[src/rtl/photon_gate_sequencer_if.sv]
// Handshake/bus bundle for photon_gate_sequencer.
// Host controls, shaper pulses, gate and the held result with valid/ready.
interface photon_gate_sequencer_if #(
   parameter int CNT_W = 16,
   parameter int WIN_W = 24
);
   logic             start;
   logic             abort;
   logic [WIN_W-1:0] win_len;
   logic             pulse_a;
   logic             pulse_b;
   logic             gate;
   logic             busy;
   logic [CNT_W-1:0] cnt_a;
   logic [CNT_W-1:0] cnt_b;
   logic [CNT_W-1:0] cnt_ab;
   logic             sat;
   logic             res_valid;
   logic             res_ready;

   modport master (
      output start, abort, win_len, pulse_a, pulse_b, res_ready,
      input  gate, busy, cnt_a, cnt_b, cnt_ab, sat, res_valid
   );

   modport slave (
      input  start, abort, win_len, pulse_a, pulse_b, res_ready,
      output gate, busy, cnt_a, cnt_b, cnt_ab, sat, res_valid
   );
endinterface

[src/rtl/photon_gate_sequencer.sv]
// Gated two-channel pulse counter with A/B coincidence detection.
// Ports: clk, rst (async, active high), bus (slave: start/abort/win_len,
// pulse_a/b in; gate, busy, cnt_a/b/ab, sat, res_valid/res_ready out).
module photon_gate_sequencer #(
   parameter int CNT_W = 16,
   parameter int WIN_W = 24,
   parameter int COINC = 3
) (
   input logic                   clk,
   input logic                   rst,
   photon_gate_sequencer_if.slave bus
);
   typedef enum logic [1:0] {IDLE, ARM, COUNT, HOLD} state_t;

   localparam logic [2:0] CMAX = 3'(COINC);

   state_t           state, state_nxt;
   logic [WIN_W-1:0] rem, rem_nxt;
   logic [CNT_W-1:0] cnt_a, cnt_b, cnt_ab;
   logic [CNT_W-1:0] a_nxt, b_nxt, ab_nxt;
   logic             sat, sat_nxt;
   logic [2:0]       age_a, age_b;
   logic             rec_a, rec_b;
   logic [3:0]       trk_a, trk_b;
   logic             clr, pa, pb, coinc;

   function automatic logic [CNT_W-1:0] inc(
      input logic [CNT_W-1:0] v,
      input logic             en
   );
      return (en && v != '1) ? v + CNT_W'(1) : v;
   endfunction

   // Returns {recent, age}. rec stays set while the partner pulse would
   // still be within COINC cycles of this one; age saturates at COINC.
   function automatic logic [3:0] track(
      input logic [2:0] age,
      input logic       rec,
      input logic       hit,
      input logic       used
   );
      logic [3:0] nx;
      nx = {1'b0, age} + 4'd1;
      if (used)
         return 4'b0000;
      else if (hit)
         return {COINC != 0, 3'd0};
      else
         return {rec & (nx < 4'(COINC)),
                 (age == CMAX) ? age : nx[2:0]};
   endfunction

   assign pa    = bus.pulse_a & (state == COUNT);
   assign pb    = bus.pulse_b & (state == COUNT);
   assign coinc = (pa & pb) | (pa & rec_b) | (pb & rec_a);
   assign trk_a = track(age_a, rec_a, pa, coinc);
   assign trk_b = track(age_b, rec_b, pb, coinc);

   always_comb begin
      state_nxt = state;
      rem_nxt   = rem;
      clr       = 1'b0;
      unique case (state)
         IDLE: begin
            if (bus.start) begin
               state_nxt = ARM;
               rem_nxt   = bus.win_len;
            end
         end
         ARM: begin
            clr = 1'b1;
            if (bus.abort)
               state_nxt = IDLE;
            else if (rem == '0)
               state_nxt = HOLD;
            else
               state_nxt = COUNT;
         end
         COUNT: begin
            rem_nxt = rem - WIN_W'(1);
            if (bus.abort)
               state_nxt = IDLE;
            else if (rem == WIN_W'(1))
               state_nxt = HOLD;
         end
         HOLD: begin
            if (bus.res_ready)
               state_nxt = IDLE;
         end
         default: state_nxt = IDLE;
      endcase
   end

   always_comb begin
      a_nxt   = inc(cnt_a, pa);
      b_nxt   = inc(cnt_b, pb);
      ab_nxt  = inc(cnt_ab, coinc);
      sat_nxt = sat | (&a_nxt) | (&b_nxt) | (&ab_nxt);
      if (clr) begin
         a_nxt   = '0;
         b_nxt   = '0;
         ab_nxt  = '0;
         sat_nxt = 1'b0;
      end
   end

   always_ff @(posedge clk or posedge rst) begin
      if (rst) begin
         state  <= IDLE;
         rem    <= '0;
         cnt_a  <= '0;
         cnt_b  <= '0;
         cnt_ab <= '0;
         sat    <= 1'b0;
         age_a  <= '0;
         age_b  <= '0;
         rec_a  <= 1'b0;
         rec_b  <= 1'b0;
      end else begin
         state  <= state_nxt;
         rem    <= rem_nxt;
         cnt_a  <= a_nxt;
         cnt_b  <= b_nxt;
         cnt_ab <= ab_nxt;
         sat    <= sat_nxt;
         if (clr) begin
            age_a <= '0;
            age_b <= '0;
            rec_a <= 1'b0;
            rec_b <= 1'b0;
         end else begin
            {rec_a, age_a} <= trk_a;
            {rec_b, age_b} <= trk_b;
         end
      end
   end

   assign bus.gate      = (state == COUNT);
   assign bus.busy      = (state != IDLE);
   assign bus.res_valid = (state == HOLD);
   assign bus.cnt_a     = cnt_a;
   assign bus.cnt_b     = cnt_b;
   assign bus.cnt_ab    = cnt_ab;
   assign bus.sat       = sat;
endmodule

[src/flat_wrapper.sv]
// flat-port wrapper written by rule: the top's interface ports become plain ports
module photon_gate_sequencer_flat 
#(
   parameter int CNT_W = 16,
   parameter int WIN_W = 24,
   parameter int COINC = 3
)
  (clk, rst, bus_start, bus_abort, bus_win_len, bus_pulse_a, bus_pulse_b, bus_res_ready, bus_gate, bus_busy, bus_cnt_a, bus_cnt_b, bus_cnt_ab, bus_sat, bus_res_valid);
  photon_gate_sequencer_if #(.CNT_W(CNT_W), .WIN_W(WIN_W)) bus_i ();
  input logic clk;
  input logic rst;
  input wire logic [$bits(bus_i.start)-1:0] bus_start;
  input wire logic [$bits(bus_i.abort)-1:0] bus_abort;
  input wire logic [$bits(bus_i.win_len)-1:0] bus_win_len;
  input wire logic [$bits(bus_i.pulse_a)-1:0] bus_pulse_a;
  input wire logic [$bits(bus_i.pulse_b)-1:0] bus_pulse_b;
  input wire logic [$bits(bus_i.res_ready)-1:0] bus_res_ready;
  output wire logic [$bits(bus_i.gate)-1:0] bus_gate;
  output wire logic [$bits(bus_i.busy)-1:0] bus_busy;
  output wire logic [$bits(bus_i.cnt_a)-1:0] bus_cnt_a;
  output wire logic [$bits(bus_i.cnt_b)-1:0] bus_cnt_b;
  output wire logic [$bits(bus_i.cnt_ab)-1:0] bus_cnt_ab;
  output wire logic [$bits(bus_i.sat)-1:0] bus_sat;
  output wire logic [$bits(bus_i.res_valid)-1:0] bus_res_valid;
  assign bus_i.start = bus_start;
  assign bus_i.abort = bus_abort;
  assign bus_i.win_len = bus_win_len;
  assign bus_i.pulse_a = bus_pulse_a;
  assign bus_i.pulse_b = bus_pulse_b;
  assign bus_i.res_ready = bus_res_ready;
  assign bus_gate = bus_i.gate;
  assign bus_busy = bus_i.busy;
  assign bus_cnt_a = bus_i.cnt_a;
  assign bus_cnt_b = bus_i.cnt_b;
  assign bus_cnt_ab = bus_i.cnt_ab;
  assign bus_sat = bus_i.sat;
  assign bus_res_valid = bus_i.res_valid;
  photon_gate_sequencer #(.CNT_W(CNT_W), .WIN_W(WIN_W), .COINC(COINC)) u_core (.clk(clk), .rst(rst), .bus(bus_i));
endmodule
[config.mk]
export PLATFORM = asap7
export DESIGN_NAME = photon_gate_sequencer_flat
export DESIGN_NICKNAME = d
export VERILOG_FILES = /design/src/rtl/photon_gate_sequencer_if.sv /design/src/rtl/photon_gate_sequencer.sv /design/src/flat_wrapper.sv
export SDC_FILE = /design/constraint.sdc
export NUM_CORES = 1
export LEC_CHECK = 0
export BUFFER_PORTS_ARGS = -buffer_cell BUFx2_ASAP7_75t_R
export CAP_MARGIN = 40
export CORE_UTILIZATION = 25
export CORNER = TC
export CTS_CLUSTER_DIAMETER = 8
export CTS_CLUSTER_SIZE = 40
export DETAILED_ROUTE_END_ITERATION = 10
export REMOVE_ABC_BUFFERS = 1
export SETUP_SLACK_MARGIN = 40.0
export SYNTH_ARGS = -nofsm -noshare
export SYNTH_HDL_FRONTEND = slang
export SYNTH_SLANG_ARGS = --single-unit
[constraint.sdc]
# times in ps, capacitances in fF
create_clock -name clk -period 340 [get_ports clk]
set_input_delay 17 -clock clk [delete_from_list [all_inputs] [get_ports clk]]
set_output_delay 17 -clock clk [all_outputs]
set_load 1 [all_outputs]
==> qor.csv, run 1 <==
stage,metric,value,unit
outcome,outcome,"complete, no violations",
cts,H-tree depth,3,
synth,predominant post-synthesis flop cell,DFFASRHQNx1,
timing,setup_tns,0,ps
synth,"count leader, synth",INVx1,
min_path,Hold EP,u_core.rem[8],
detailed_routing,residual DRC count,0,
global_routing,Total GRT Usage,0.06028,
power_and_ir_drop,pwr/cell area,10870,nW/um^2
floorplan,Initial Util,0.2557,
min_path,Hold Path Depth,5,
floorplan,Ports,83,
finish,antenna cell count,0,
cts,"Reg clk slew, reported paths",29,ps
finish,fin util,0.3531,
power_and_ir_drop,Gate power share,0.505,
synth,sequential share of the synthesized area,0.4322,
setup_path,reg2reg end,u_core.bus.sat,
power_and_ir_drop,Psw,0.4523,mW
timing,worst-margin pin slew,135.7,ps
synth,Synth Instances,539,
detailed_routing,drt pass-1 iters,4,
finish,synthesis-to-finish area growth,38.11,%
detailed_routing,total number of vias,6249,
power_and_ir_drop,Reg power frac,0.324,
floorplan,die height,19.06,microns
synth,Synth top area share,0.4322,
synth,"top cells by area, synth","DFFASRHQNx1 43%, INVx1 5.6%, AND3x1 5.0%",
synth,Mapped Area,72.80,sq um
synth,ys async rst share,1.000,
global_routing,vias in the first global route,5713,
setup_path,r2r setup slk,4,ps
floorplan,die boundary width,19.06,microns
timing,endpoints failing hold,0,
floorplan,core area,284.7,sq um
timing,fin crit share,0.9881,
setup_path,crit-path max FO,5,
detailed_routing,WL/cell,1.822,microns
cts,Skew-Pair Late Insertion Delay,67,ps
timing,Max Freq,2977,MHz
power_and_ir_drop,Net Sw Frac,0.4138,
detailed_routing,Initial DRC Count,116,
synth,Netlist cell types,32,
timing,Slew HR,0.5761,
setup_path,crit-path cells,"OR4x2, BUFx3, OR4x1, OAI21x1, OA21x2, AND4x1, AND5x2, OA31x2",
min_path,HP Start,bus_win_len[8],
min_path,Hold Crit Class,input port to register,
setup_path,Worst EP required,389,ps
power_and_ir_drop,VDD IR-drop max,3498,uV
timing,final count of negative-setup-slack endpoints,0,
finish,nets,882,
placed_design,GPL Wtd Cong,0.5336,
setup_path,Worst setup SP type,register,
cts,CTS root buf,BUFx4,
timing,minimum clock period,335.9,ps
setup_path,Worst path max stage delay,64,ps
setup_path,CP endpoint kind,register,
setup_path,"Slowest-stage cell, CP",DFFASRHQNx1,
synth,leading area contributor after synthesis,DFFASRHQNx1,
setup_path,Top delay family on crit path,simple AND/OR/NAND/NOR gates,
cts,Clock Tree Buf Depth,2,
placed_design,DP HPWL,1306,microns
power_and_ir_drop,Leak,85.92,nW
setup_path,worst reg2reg startpoint,u_core.bus.cnt_b[1],
detailed_routing,Via density,6.377,
timing,Final Max Slew Viols,0,
cts,Sink Count,83,
setup_path,worst path bufs/invs,1,
floorplan,die footprint,363.4,sq um
power_and_ir_drop,clock group share of total power,0.171,
detailed_routing,Antenna Nets Post-Route,0,
synth,Post-Syn Area per Cell,0.1351,sq um
timing,RSZ-0062 raised after global routing,true,
setup_path,kind of critical path,register to register,
detailed_routing,Routed WL,1786,microns
power_and_ir_drop,total power,1.093,mW
global_routing,largest net degree at the start of global routing,65,
setup_path,Critical Path AT,385,ps
global_routing,Congestion Overflow GR,0,
synth,Synthesis Warnings,1,
cts,CTS buffer count,9,
timing,clock skew,5.666,ps
placed_design,port bufs,82,
synth,Seq cells post-synth,83,
run,max_cap viols,0,
global_routing,first-pass GRT wire length,2827,microns
setup_path,r2r worst-path depth,8,
power_and_ir_drop,Internal Power,0.6406,mW
floorplan,row cnt,62,
synth,most common library cells after synthesis,"93 x INVx1, 83 x DFFASRHQNx1, 42 x AND3x1",
cts,CTS tree,done,
finish,share of cells above drive strength 1,0.4194,
registers in the layout, summed over array words and instances, names as in the netlist, 2 cells and up:
register,count
u_core.age_a,3
u_core.age_b,3
u_core.bus.cnt_a,16
u_core.bus.cnt_ab,16
u_core.bus.cnt_b,16
u_core.rem,24
u_core.state,2
worst reg2reg max path: cells and delay by family (launching register included):
kind / cells / stage delay, ps
AND/OR/NAND/NOR: 4 / 167
flip-flops: 1 / 64
buffers and inverters: 1 / 24
AO/OA/AOI/OAI: 3 / 65
routing by layer:
metal | GRT usage | wire length [microns]
M2 | 0.1443 | 726
M3 | 0.1185 | 859
M4 | 0.01801 | 162
M5 | 0.01330 | 38
M6 | 0 | 0
M7 | 0 | 0
cells in the final DEF (no fill, tap or decap), types with 12 or more instances in the layout:
cell / n
DFFASRHQNx1: 83
OR3x1: 30
NAND2x1: 21
AND4x1: 13
AND3x1: 40
BUFx3: 97
TIEHIx1: 83
INVx1: 89
OAI21x1: 26
XNOR2x2: 18
NOR2x1: 20
OA21x2: 17
OR4x1: 19
AND2x2: 28
BUFx2: 131
OR2x2: 16
AO32x1: 12
AO21x1: 30
power by group through the flow:
stage / Clock (mW) / Sequential, mW / Combinational [mW]
after floorplan: 0 / 0.385 / 0.330
after global placement: 0 / 0.363 / 0.477
after detailed placement: 0 / 0.364 / 0.481
after CTS: 0.191 / 0.354 / 0.533
after global routing: 0.200 / 0.358 / 0.579
final: 0.187 / 0.354 / 0.552
worst max path at each step:
stage / startpoint / to / slack (ps) / cells past startpoint
after floorplan: u_core.state[1] / u_core.bus.sat / -247 / 7
after global placement: u_core.bus.cnt_b[3] / u_core.bus.sat / 7 / 8
after detailed placement: u_core.bus.cnt_b[2] / u_core.bus.sat / 4 / 8
after CTS: u_core.bus.cnt_b[1] / u_core.bus.sat / 0.6 / 8
after global routing: u_core.bus.cnt_b[2] / u_core.bus.sat / -0.9 / 8
final: u_core.bus.cnt_b[1] / u_core.bus.sat / 4 / 8
cells by family after synthesis:
group | share of synthesized area
AOI/OAI and AO/OA | 0.1937
xor gates and xnor gates | 0.04186
buffers and inverters | 0.07611
DFF | 0.4322
other | 0.0006008
and+or+nand+nor | 0.2556
per-stage QoR:
step           setup WS [ps]  cells  cell area [sq um]  hold slack (ps)
5_1_grt              -0.9213    980              100.5           0.2188
2_1_floorplan         -247.4    602              74.91            22.19
4_1_cts               0.6129    965              98.94           0.7443
6_report               4.062    980              100.5            2.458
3_5_place_dp           3.610    881              91.14            42.09
3_3_place_gp           6.717    881              91.14            42.06
cell type report:
type / count / area [sq um]
fill: 1434 / 184.2
multi-input combinational: 343 / 36.10
sequential: 83 / 31.46
timing repair buffer: 238 / 19.64
inverter: 93 / 4.141
tie: 83 / 3.630
tap: 124 / 3.616
clock buffer: 12 / 1.371
clock inverter: 4 / 0.5832
timing repair:
item                                   CTS  global route
resized for setup                       14            11
pin swaps                               30            20
hold buffers                            45             3
endpoints found under the hold margin   45             3
cloned                                   1             0
setup buffers                           22            12
setup endpoints to repair               37            35
(Power assumes the default switching activity.)
==> inputs of run 2 (changes only) <==
--- a/config.mk
+++ b/config.mk
@@ -6,7 +6,8 @@
 export NUM_CORES = 1
 export LEC_CHECK = 0
 export BUFFER_PORTS_ARGS = -buffer_cell BUFx2_ASAP7_75t_R
-export CAP_MARGIN = 40
+export CAP_MARGIN = 15
+export CORE_MARGIN = 1.2
 export CORE_UTILIZATION = 25
 export CORNER = TC
 export CTS_CLUSTER_DIAMETER = 8
==> qor.csv, run 2 (synthesized netlist as in run 1, its figures left out) <==
stage,metric,value,unit,change
outcome,outcome,"complete, no violations",,
placed_design,pre-CTS setup slack,-8.735,ps,-12.34 ps
timing,RSZ-0062 raised after global routing,true,,
floorplan,row cnt,62,,unchanged
setup_path,r2r setup slk,2,ps,-2 ps
finish,Largest register FFs,24,,unchanged
setup_path,kind of critical path,register to register,,
power_and_ir_drop,pwr/cell area,10960,nW/um^2,+0.83%
finish,nets,884,,+0.23%
timing,worst setup margin,2.272,ps,-1.790 ps
finish,Biggest register,u_core.rem,,
setup_path,CP endpoint,u_core.bus.sat,,
setup_path,r2r worst-path depth,8,,unchanged
setup_path,CP Launch Point,u_core.bus.cnt_b[2],,
setup_path,Worst setup SP type,register,,
floorplan,Ports,83,,unchanged
cts,Sink Count,83,,unchanged
setup_path,Worst EP required,388,ps,about the same
placed_design,Area after DPL,91.49,sq um,+0.38%
cts,Skew-Pair Late Insertion Delay,68,ps,about the same
finish,share of cells above drive strength 1,0.4207,,+0.001353
cts,"Reg clk slew, reported paths",29,ps,about the same
detailed_routing,Via density,6.354,,-0.35%
placed_design,DP HPWL,1316,microns,+0.77%
cts,CTS buffer count,9,,unchanged
global_routing,Total GRT Usage,0.05739,,-0.002886
setup_path,crit-path max FO,3,,-2
floorplan,die footprint,378.8,sq um,+4.2%
floorplan,core area,284.7,sq um,unchanged
floorplan,die height,19.46,microns,+2.1%
global_routing,Congestion Overflow GR,0,,unchanged
detailed_routing,residual DRC count,0,,unchanged
timing,endpoints failing hold,0,,unchanged
timing,Final Max Slew Viols,0,,unchanged
finish,antenna cell count,0,,unchanged
finish,synthesis-to-finish area growth,38.83,%,
setup_path,CP endpoint kind,register,,
timing,final count of negative-setup-slack endpoints,0,,unchanged
run,max_cap viols,0,,unchanged
global_routing,vias in the first global route,5753,,+0.70%
floorplan,Initial Util,0.2557,,unchanged
cts,CTS tree,done,,
timing,clock skew,5.848,ps,+0.1824 ps
power_and_ir_drop,total power,1.108,mW,+1.4%
cts,H-tree depth,3,,unchanged
timing,fin crit share,0.9933,,+0.005266
placed_design,GPL Wtd Cong,0.5180,,-2.9%
cts,Clock Tree Buf Depth,2,,unchanged
cts,CTS root buf,BUFx4,,
floorplan,die boundary width,19.46,microns,+2.1%
detailed_routing,Routed WL,1785,microns,about the same
global_routing,first-pass GRT wire length,2832,microns,+0.18%
min_path,HP Start,bus_win_len[4],,
min_path,Hold Crit Class,input port to register,,
power_and_ir_drop,Leak,87.03,nW,+1.3%
timing,worst-margin pin slew,125.7,ps,-9.968 ps
finish,Finished Layout Cells,982,,+0.20%
detailed_routing,drt pass-1 iters,4,,unchanged
timing,Slew HR,0.6072,,+0.03115
placed_design,port bufs,82,,unchanged
setup_path,reg2reg end,u_core.bus.sat,,
detailed_routing,Antenna Nets Post-Route,0,,unchanged
setup_path,worst reg2reg startpoint,u_core.bus.cnt_b[2],,
detailed_routing,Initial DRC Count,104,,-10%
finish,"commonest non-fill, non-tap cell in the layout",BUFx2,,
detailed_routing,WL/cell,1.818,microns,-0.26%
power_and_ir_drop,VDD IR-drop max,4006,uV,+15%
detailed_routing,total number of vias,6240,,-0.14%
finish,most frequent cells in the layout,"130 x BUFx2, 99 x BUFx3, 90 x INVx1, 83 x DFFASRHQNx1, 83 x TIEHIx1",,
timing,Max Freq,2961,MHz,-0.53%
setup_path,Critical Path AT,386,ps,about the same
timing,minimum clock period,337.7,ps,+1.790 ps
placed_design,DP Cell Count,885,,+0.45%
global_routing,largest net degree at the start of global routing,69,,+6.2%
finish,Finished Cell Area,101.1,sq um,+0.52%
## run 2: worst min-delay path by stage
stage,cells past startpoint,end
2_1_floorplan,2,u_core.rem[21]
3_3_place_gp,2,u_core.rem[4]
3_5_place_dp,2,u_core.rem[4]
4_1_cts,5,u_core.rem[15]
5_1_grt,4,u_core.rem[4]
6_report,4,u_core.rem[4]
## run 2: stage by stage
stage / hold WS, ps / util / setup TNS [ps]
6_report: 3.034 / 0.3549 / 0
5_1_grt: 0.3480 / 0.3549 / -4.961
4_1_cts: 0.1988 / 0.3472 / 0
3_5_place_dp: 35.29 / 0.3213 / -8.735
3_3_place_gp: 34.98 / 0.3213 / -4.727
2_1_floorplan: 22.19 / - / -8891
## run 2: routing by layer
| metal | up-vias | routed length, microns | global-route usage |
|---|---|---|---|
| M7 | - | 0 | 0 |
| M6 | 0 | 0 | 0 |
| M5 | 0 | 34 | 0.01078 |
| M4 | 34 | 158 | 0.01948 |
| M3 | 345 | 866 | 0.1126 |
| M2 | 3468 | 726 | 0.1368 |
| M1 | 2393 | - | - |
## run 2: power by group
part | total, mW | switching, mW | internal [mW]
logic | 0.562 | 0.292 | 0.269
registers | 0.350 | 0.0523 | 0.298
clock network | 0.196 | 0.108 | 0.0881
## run 2: cell type report
| type | count | area [sq um] |
|---|---|---|
| inverters | 93 | 4.199 |
| multi-input cells | 343 | 36.38 |
| repair buffers | 240 | 19.92 |
| fillers | 1414 | 183.7 |
| tie cells | 83 | 3.630 |
| clock buffers | 12 | 1.502 |
| flip-flops and latches | 83 | 31.46 |
| clock inverters | 4 | 0.3645 |
| well taps | 124 | 3.616 |
## run 2: critical path, stage by stage (launching register included)
cell	delay, ps
DFFASRHQNx1	65
OR4x2	52
OR4x1	45
OAI21x1	26
BUFx6f	25
OR3x1	18
AND2x2	22
AND5x2	40
OA31x2	26
## run 2: repair_timing
action	in CTS	in global routing
gates resized for setup	9	17
setup buffers	20	13
hold buffers	46	2
pin swaps	35	23
hold endpoints to repair	41	2
endpoints found under the setup margin	32	38
==> inputs of run 3 (changes only) <==
--- a/config.mk
+++ b/config.mk
@@ -5,6 +5,7 @@
 export SDC_FILE = /design/constraint.sdc
 export NUM_CORES = 1
 export LEC_CHECK = 0
+export ABC_AREA = 1
 export BUFFER_PORTS_ARGS = -buffer_cell BUFx2_ASAP7_75t_R
 export CAP_MARGIN = 15
 export CORE_MARGIN = 1.2
==> qor.csv, run 3 <==
stage,metric,value,unit,change
finish,Biggest register,u_core.rem,,
finish,nets,968,,+9.5%
finish,synthesis-to-finish area growth,29.84,%,
placed_design,port bufs,82,,unchanged
floorplan,die boundary width,20.87,microns,+7.2%
cts,CTS buffer count,9,,unchanged
detailed_routing,M4 WL post-DR,146,microns,-7.6%
power_and_ir_drop,clock group share of total power,0.160,,-0.017
timing,Slew HR,0.5894,,-0.01776
detailed_routing,residual DRC count,0,,unchanged
min_path,Hold Crit Class,input port to register,,
floorplan,die footprint,435.4,sq um,+15%
timing,Max Freq,3118,MHz,+5.3%
synth,Synth Instances,659,,+22%
power_and_ir_drop,total power,1.218,mW,+9.9%
synth,leading area contributor after synthesis,DFFASRHQNx1,,
synth,sequential share of the synthesized area,0.3690,,-0.06319
timing,final count of negative-setup-slack endpoints,0,,unchanged
global_routing,Congestion Overflow GR,0,,unchanged
power_and_ir_drop,pwr/cell area,11000,nW/um^2,+0.36%
placed_design,DP Cell Count,996,,+13%
finish,share of cells above drive strength 1,0.3790,,-0.04177
global_routing,largest net degree at the start of global routing,45,,-35%
global_routing,Total GRT Usage,0.05441,,-0.002982
cts,"Reg clk slew, reported paths",30,ps,about the same
synth,ys async rst share,1.000,,unchanged
cts,H-tree depth,3,,unchanged
timing,setup_tns,0,ps,unchanged
setup_path,crit-path cells,"NOR2x2, BUFx6f, NAND2x1, NOR2x1, XOR2x2, NAND2x1, NAND2x1, NAND2x1, NOR2x1, NAND2x1, OAI21x1, NOR2x1, AOI21x1",,
setup_path,Worst setup SP type,register,,
synth,Seq cells post-synth,83,,unchanged
outcome,outcome,"complete, no violations",,
cts,CTS tree,done,,
power_and_ir_drop,Psw,0.5216,mW,+15%
finish,Multi-input gate area,48.43,sq um,+33%
setup_path,Worst EP required,391,ps,+3 ps
detailed_routing,WL/cell,1.801,microns,-0.91%
run,max_cap viols,0,,unchanged
floorplan,row cnt,67,,+8.1%
detailed_routing,M3 WL,917,microns,+5.9%
finish,most frequent cells in the layout,"129 x BUFx2, 91 x INVx1, 91 x NOR2x1, 83 x DFFASRHQNx1, 83 x TIEHIx1",,
cts,CTS root buf,BUFx4,,
floorplan,Ports,83,,unchanged
timing,hold slack final,3.458,ps,+0.4240 ps
placed_design,DP HPWL,1488,microns,+13%
setup_path,crit-path most repeated cell,NAND2x1,,
finish,antenna cell count,0,,unchanged
timing,clock skew,6.144,ps,+0.2963 ps
detailed_routing,Routed WL,1938,microns,+8.6%
finish,Fillers,1620,,+15%
timing,minimum clock period,320.7,ps,-17.06 ps
cts,Skew-Pair Late Insertion Delay,68,ps,about the same
synth,"top cells by area, synth","DFFASRHQNx1 37%, NOR2x1 9.6%, NAND2x1 7.3%",,
setup_path,worst path bufs/invs,1,,unchanged
timing,Final Max Slew Viols,0,,unchanged
finish,"commonest non-fill, non-tap cell in the layout",BUFx2,,
power_and_ir_drop,Gate power share,0.538,,+0.031
synth,Synthesis Warnings,1,,unchanged
setup_path,kind of critical path,register to register,,
cts,Clock Tree Buf Depth,2,,unchanged
timing,fin crit share,0.9431,,-0.05017
power_and_ir_drop,Leak,88.79,nW,+2.0%
detailed_routing,M2 WL,820,microns,+13%
floorplan,core area,333.1,sq um,+17%
timing,RSZ-0062 raised after global routing,true,,
timing,worst-margin pin slew,131.4,ps,+5.684 ps
global_routing,first-pass GRT wire length,3058,microns,+8.0%
setup_path,Worst path max stage delay,77,ps,+12 ps
synth,predominant post-synthesis flop cell,DFFASRHQNx1,,
synth,Post-Syn Area per Cell,0.1294,sq um,-4.2%
power_and_ir_drop,Internal Power,0.6962,mW,+6.2%
detailed_routing,Initial DRC Count,73,,-30%
synth,Mapped Area,85.26,sq um,+17%
power_and_ir_drop,VDD IR-drop max,4244,uV,+5.9%
synth,Synth top area share,0.3690,,-0.06319
floorplan,die height,20.87,microns,+7.2%
placed_design,GPL Wtd Cong,0.5183,,about the same
detailed_routing,Antenna Nets Post-Route,0,,unchanged
setup_path,CP endpoint kind,register,,
setup_path,"Slowest-stage cell, CP",DFFASRHQNx1,,
finish,storage element area,31.46,sq um,unchanged
global_routing,vias in the first global route,6025,,+4.7%
timing,endpoints failing hold,0,,unchanged
synth,Netlist cell types,35,,+9.4%
setup_path,Top delay family on crit path,simple AND/OR/NAND/NOR gates,,
cts,Sink Count,83,,unchanged
detailed_routing,Via density,6.047,,-4.8%
setup_path,Critical Path AT,372,ps,-14 ps
detailed_routing,drt pass-1 iters,3,,-1
power_and_ir_drop,Net Sw Frac,0.4283,,+0.02000
setup_path,crit-path max FO,6,,+3
finish,Largest register FFs,24,,unchanged
placed_design,Area after DPL,102.6,sq um,+12%
finish,Finished Layout Cells,1076,,+9.6%
finish,Finished Cell Area,110.7,sq um,+9.5%
detailed_routing,total number of vias,6507,,+4.3%
floorplan,Initial Util,0.2560,,+0.0003057
power_and_ir_drop,Reg power frac,0.302,,-0.014
synth,most common library cells after synthesis,"94 x INVx1, 94 x NOR2x1, 83 x DFFASRHQNx1",,
==> run 3: cell count changes in the layout (fill, tap and decap cells not counted), moves of 19 or more <==
cell     previous run  this run
NOR2x1             20        91
XOR2x2              1        21
OR3x1              31         9
BUFx3              99        62
OR4x1              19         0
NAND3x1             0        19
NAND2x1            21        69
==> run 3: repair_timing <==
action	4_1_cts	5_1_grt
setup buffers	7	10
hold endpoints to repair	51	3
hold buffers	44	3
pin swaps	13	15
gates resized for setup	18	10
endpoints found under the setup margin	19	28
==> run 3: worst reg2reg max path, stage delays in order, from the launching register on <==
cell and delay (ps):
DFFASRHQNx1 77, NOR2x2 24, BUFx6f 25, NAND2x1 18, NOR2x1 20, XOR2x2 37
NAND2x1 9, NAND2x1 16, NAND2x1 13, NOR2x1 14, NAND2x1 11, OAI21x1 14
NOR2x1 15, AOI21x1 12
==> run 3: worst paths after layout <==
path                                     startpoint                   to  slack (ps)  cells after the start
max in group asynchronous                       rst  u_core.bus.cnt_a[6]         225                      5
worst min register to register       u_core.rem[17]       u_core.rem[17]          58                      1
worst max-delay path            u_core.bus.cnt_a[0]       u_core.bus.sat          19                     13
min in group asynchronous                       rst        u_core.rem[4]           6                      4
worst max register to register  u_core.bus.cnt_a[0]       u_core.bus.sat          19                     13
worst min-delay path                bus_win_len[22]       u_core.rem[22]           3                      5
==> run 3: logic make-up after synthesis <==
family / after synthesis / share of synthesized area
and+or+nand+nor: 297 / 0.3365
xor gates and xnor gates: 22 / 0.04138
other: 1 / 0.0005130
buffers and inverters: 116 / 0.07028
AOI/OAI and AO/OA: 140 / 0.1823
DFF: 83 / 0.3690
==> run 3: area by class of cell <==
cell class | instances | share of cell area
tie | 83 | 0.03279
clock buffer | 11 | 0.01172
inverter | 96 | 0.03885
tap | 134 | 0.03530
sequential | 83 | 0.2842
multi-input combinational | 459 | 0.4375
clock inverter | 5 | 0.006717
timing repair buffer | 205 | 0.1529
==> run 3: stage by stage <==
step / util / worst slack (ps)
global route: 0.3323 / 4.729
detailed placement: 0.3079 / 10.69
global placement: 0.3079 / 11.77
CTS: 0.3278 / 17.63
finish: 0.3323 / 19.33
floorplan: - / -109.7
==> run 3: metal layers <==
layer,GRT usage,vias to the layer above,part of all wire
M1,-,2583,-
M2,0.1312,3625,0.42
M3,0.1044,249,0.47
M4,0.01578,50,0.075
M5,0.01437,0,0.027
M6,0,0,0
M7,0,-,0
==> run 3: power groups by stage <==
stage | clock, mW | combinational (mW) | sequential (mW)
floorplan | 0 | 0.463 | 0.378
global placement | 0 | 0.599 | 0.377
detailed placement | 0 | 0.602 | 0.377
CTS | 0.200 | 0.639 | 0.370
global route | 0.208 | 0.692 | 0.372
finish | 0.195 | 0.655 | 0.368
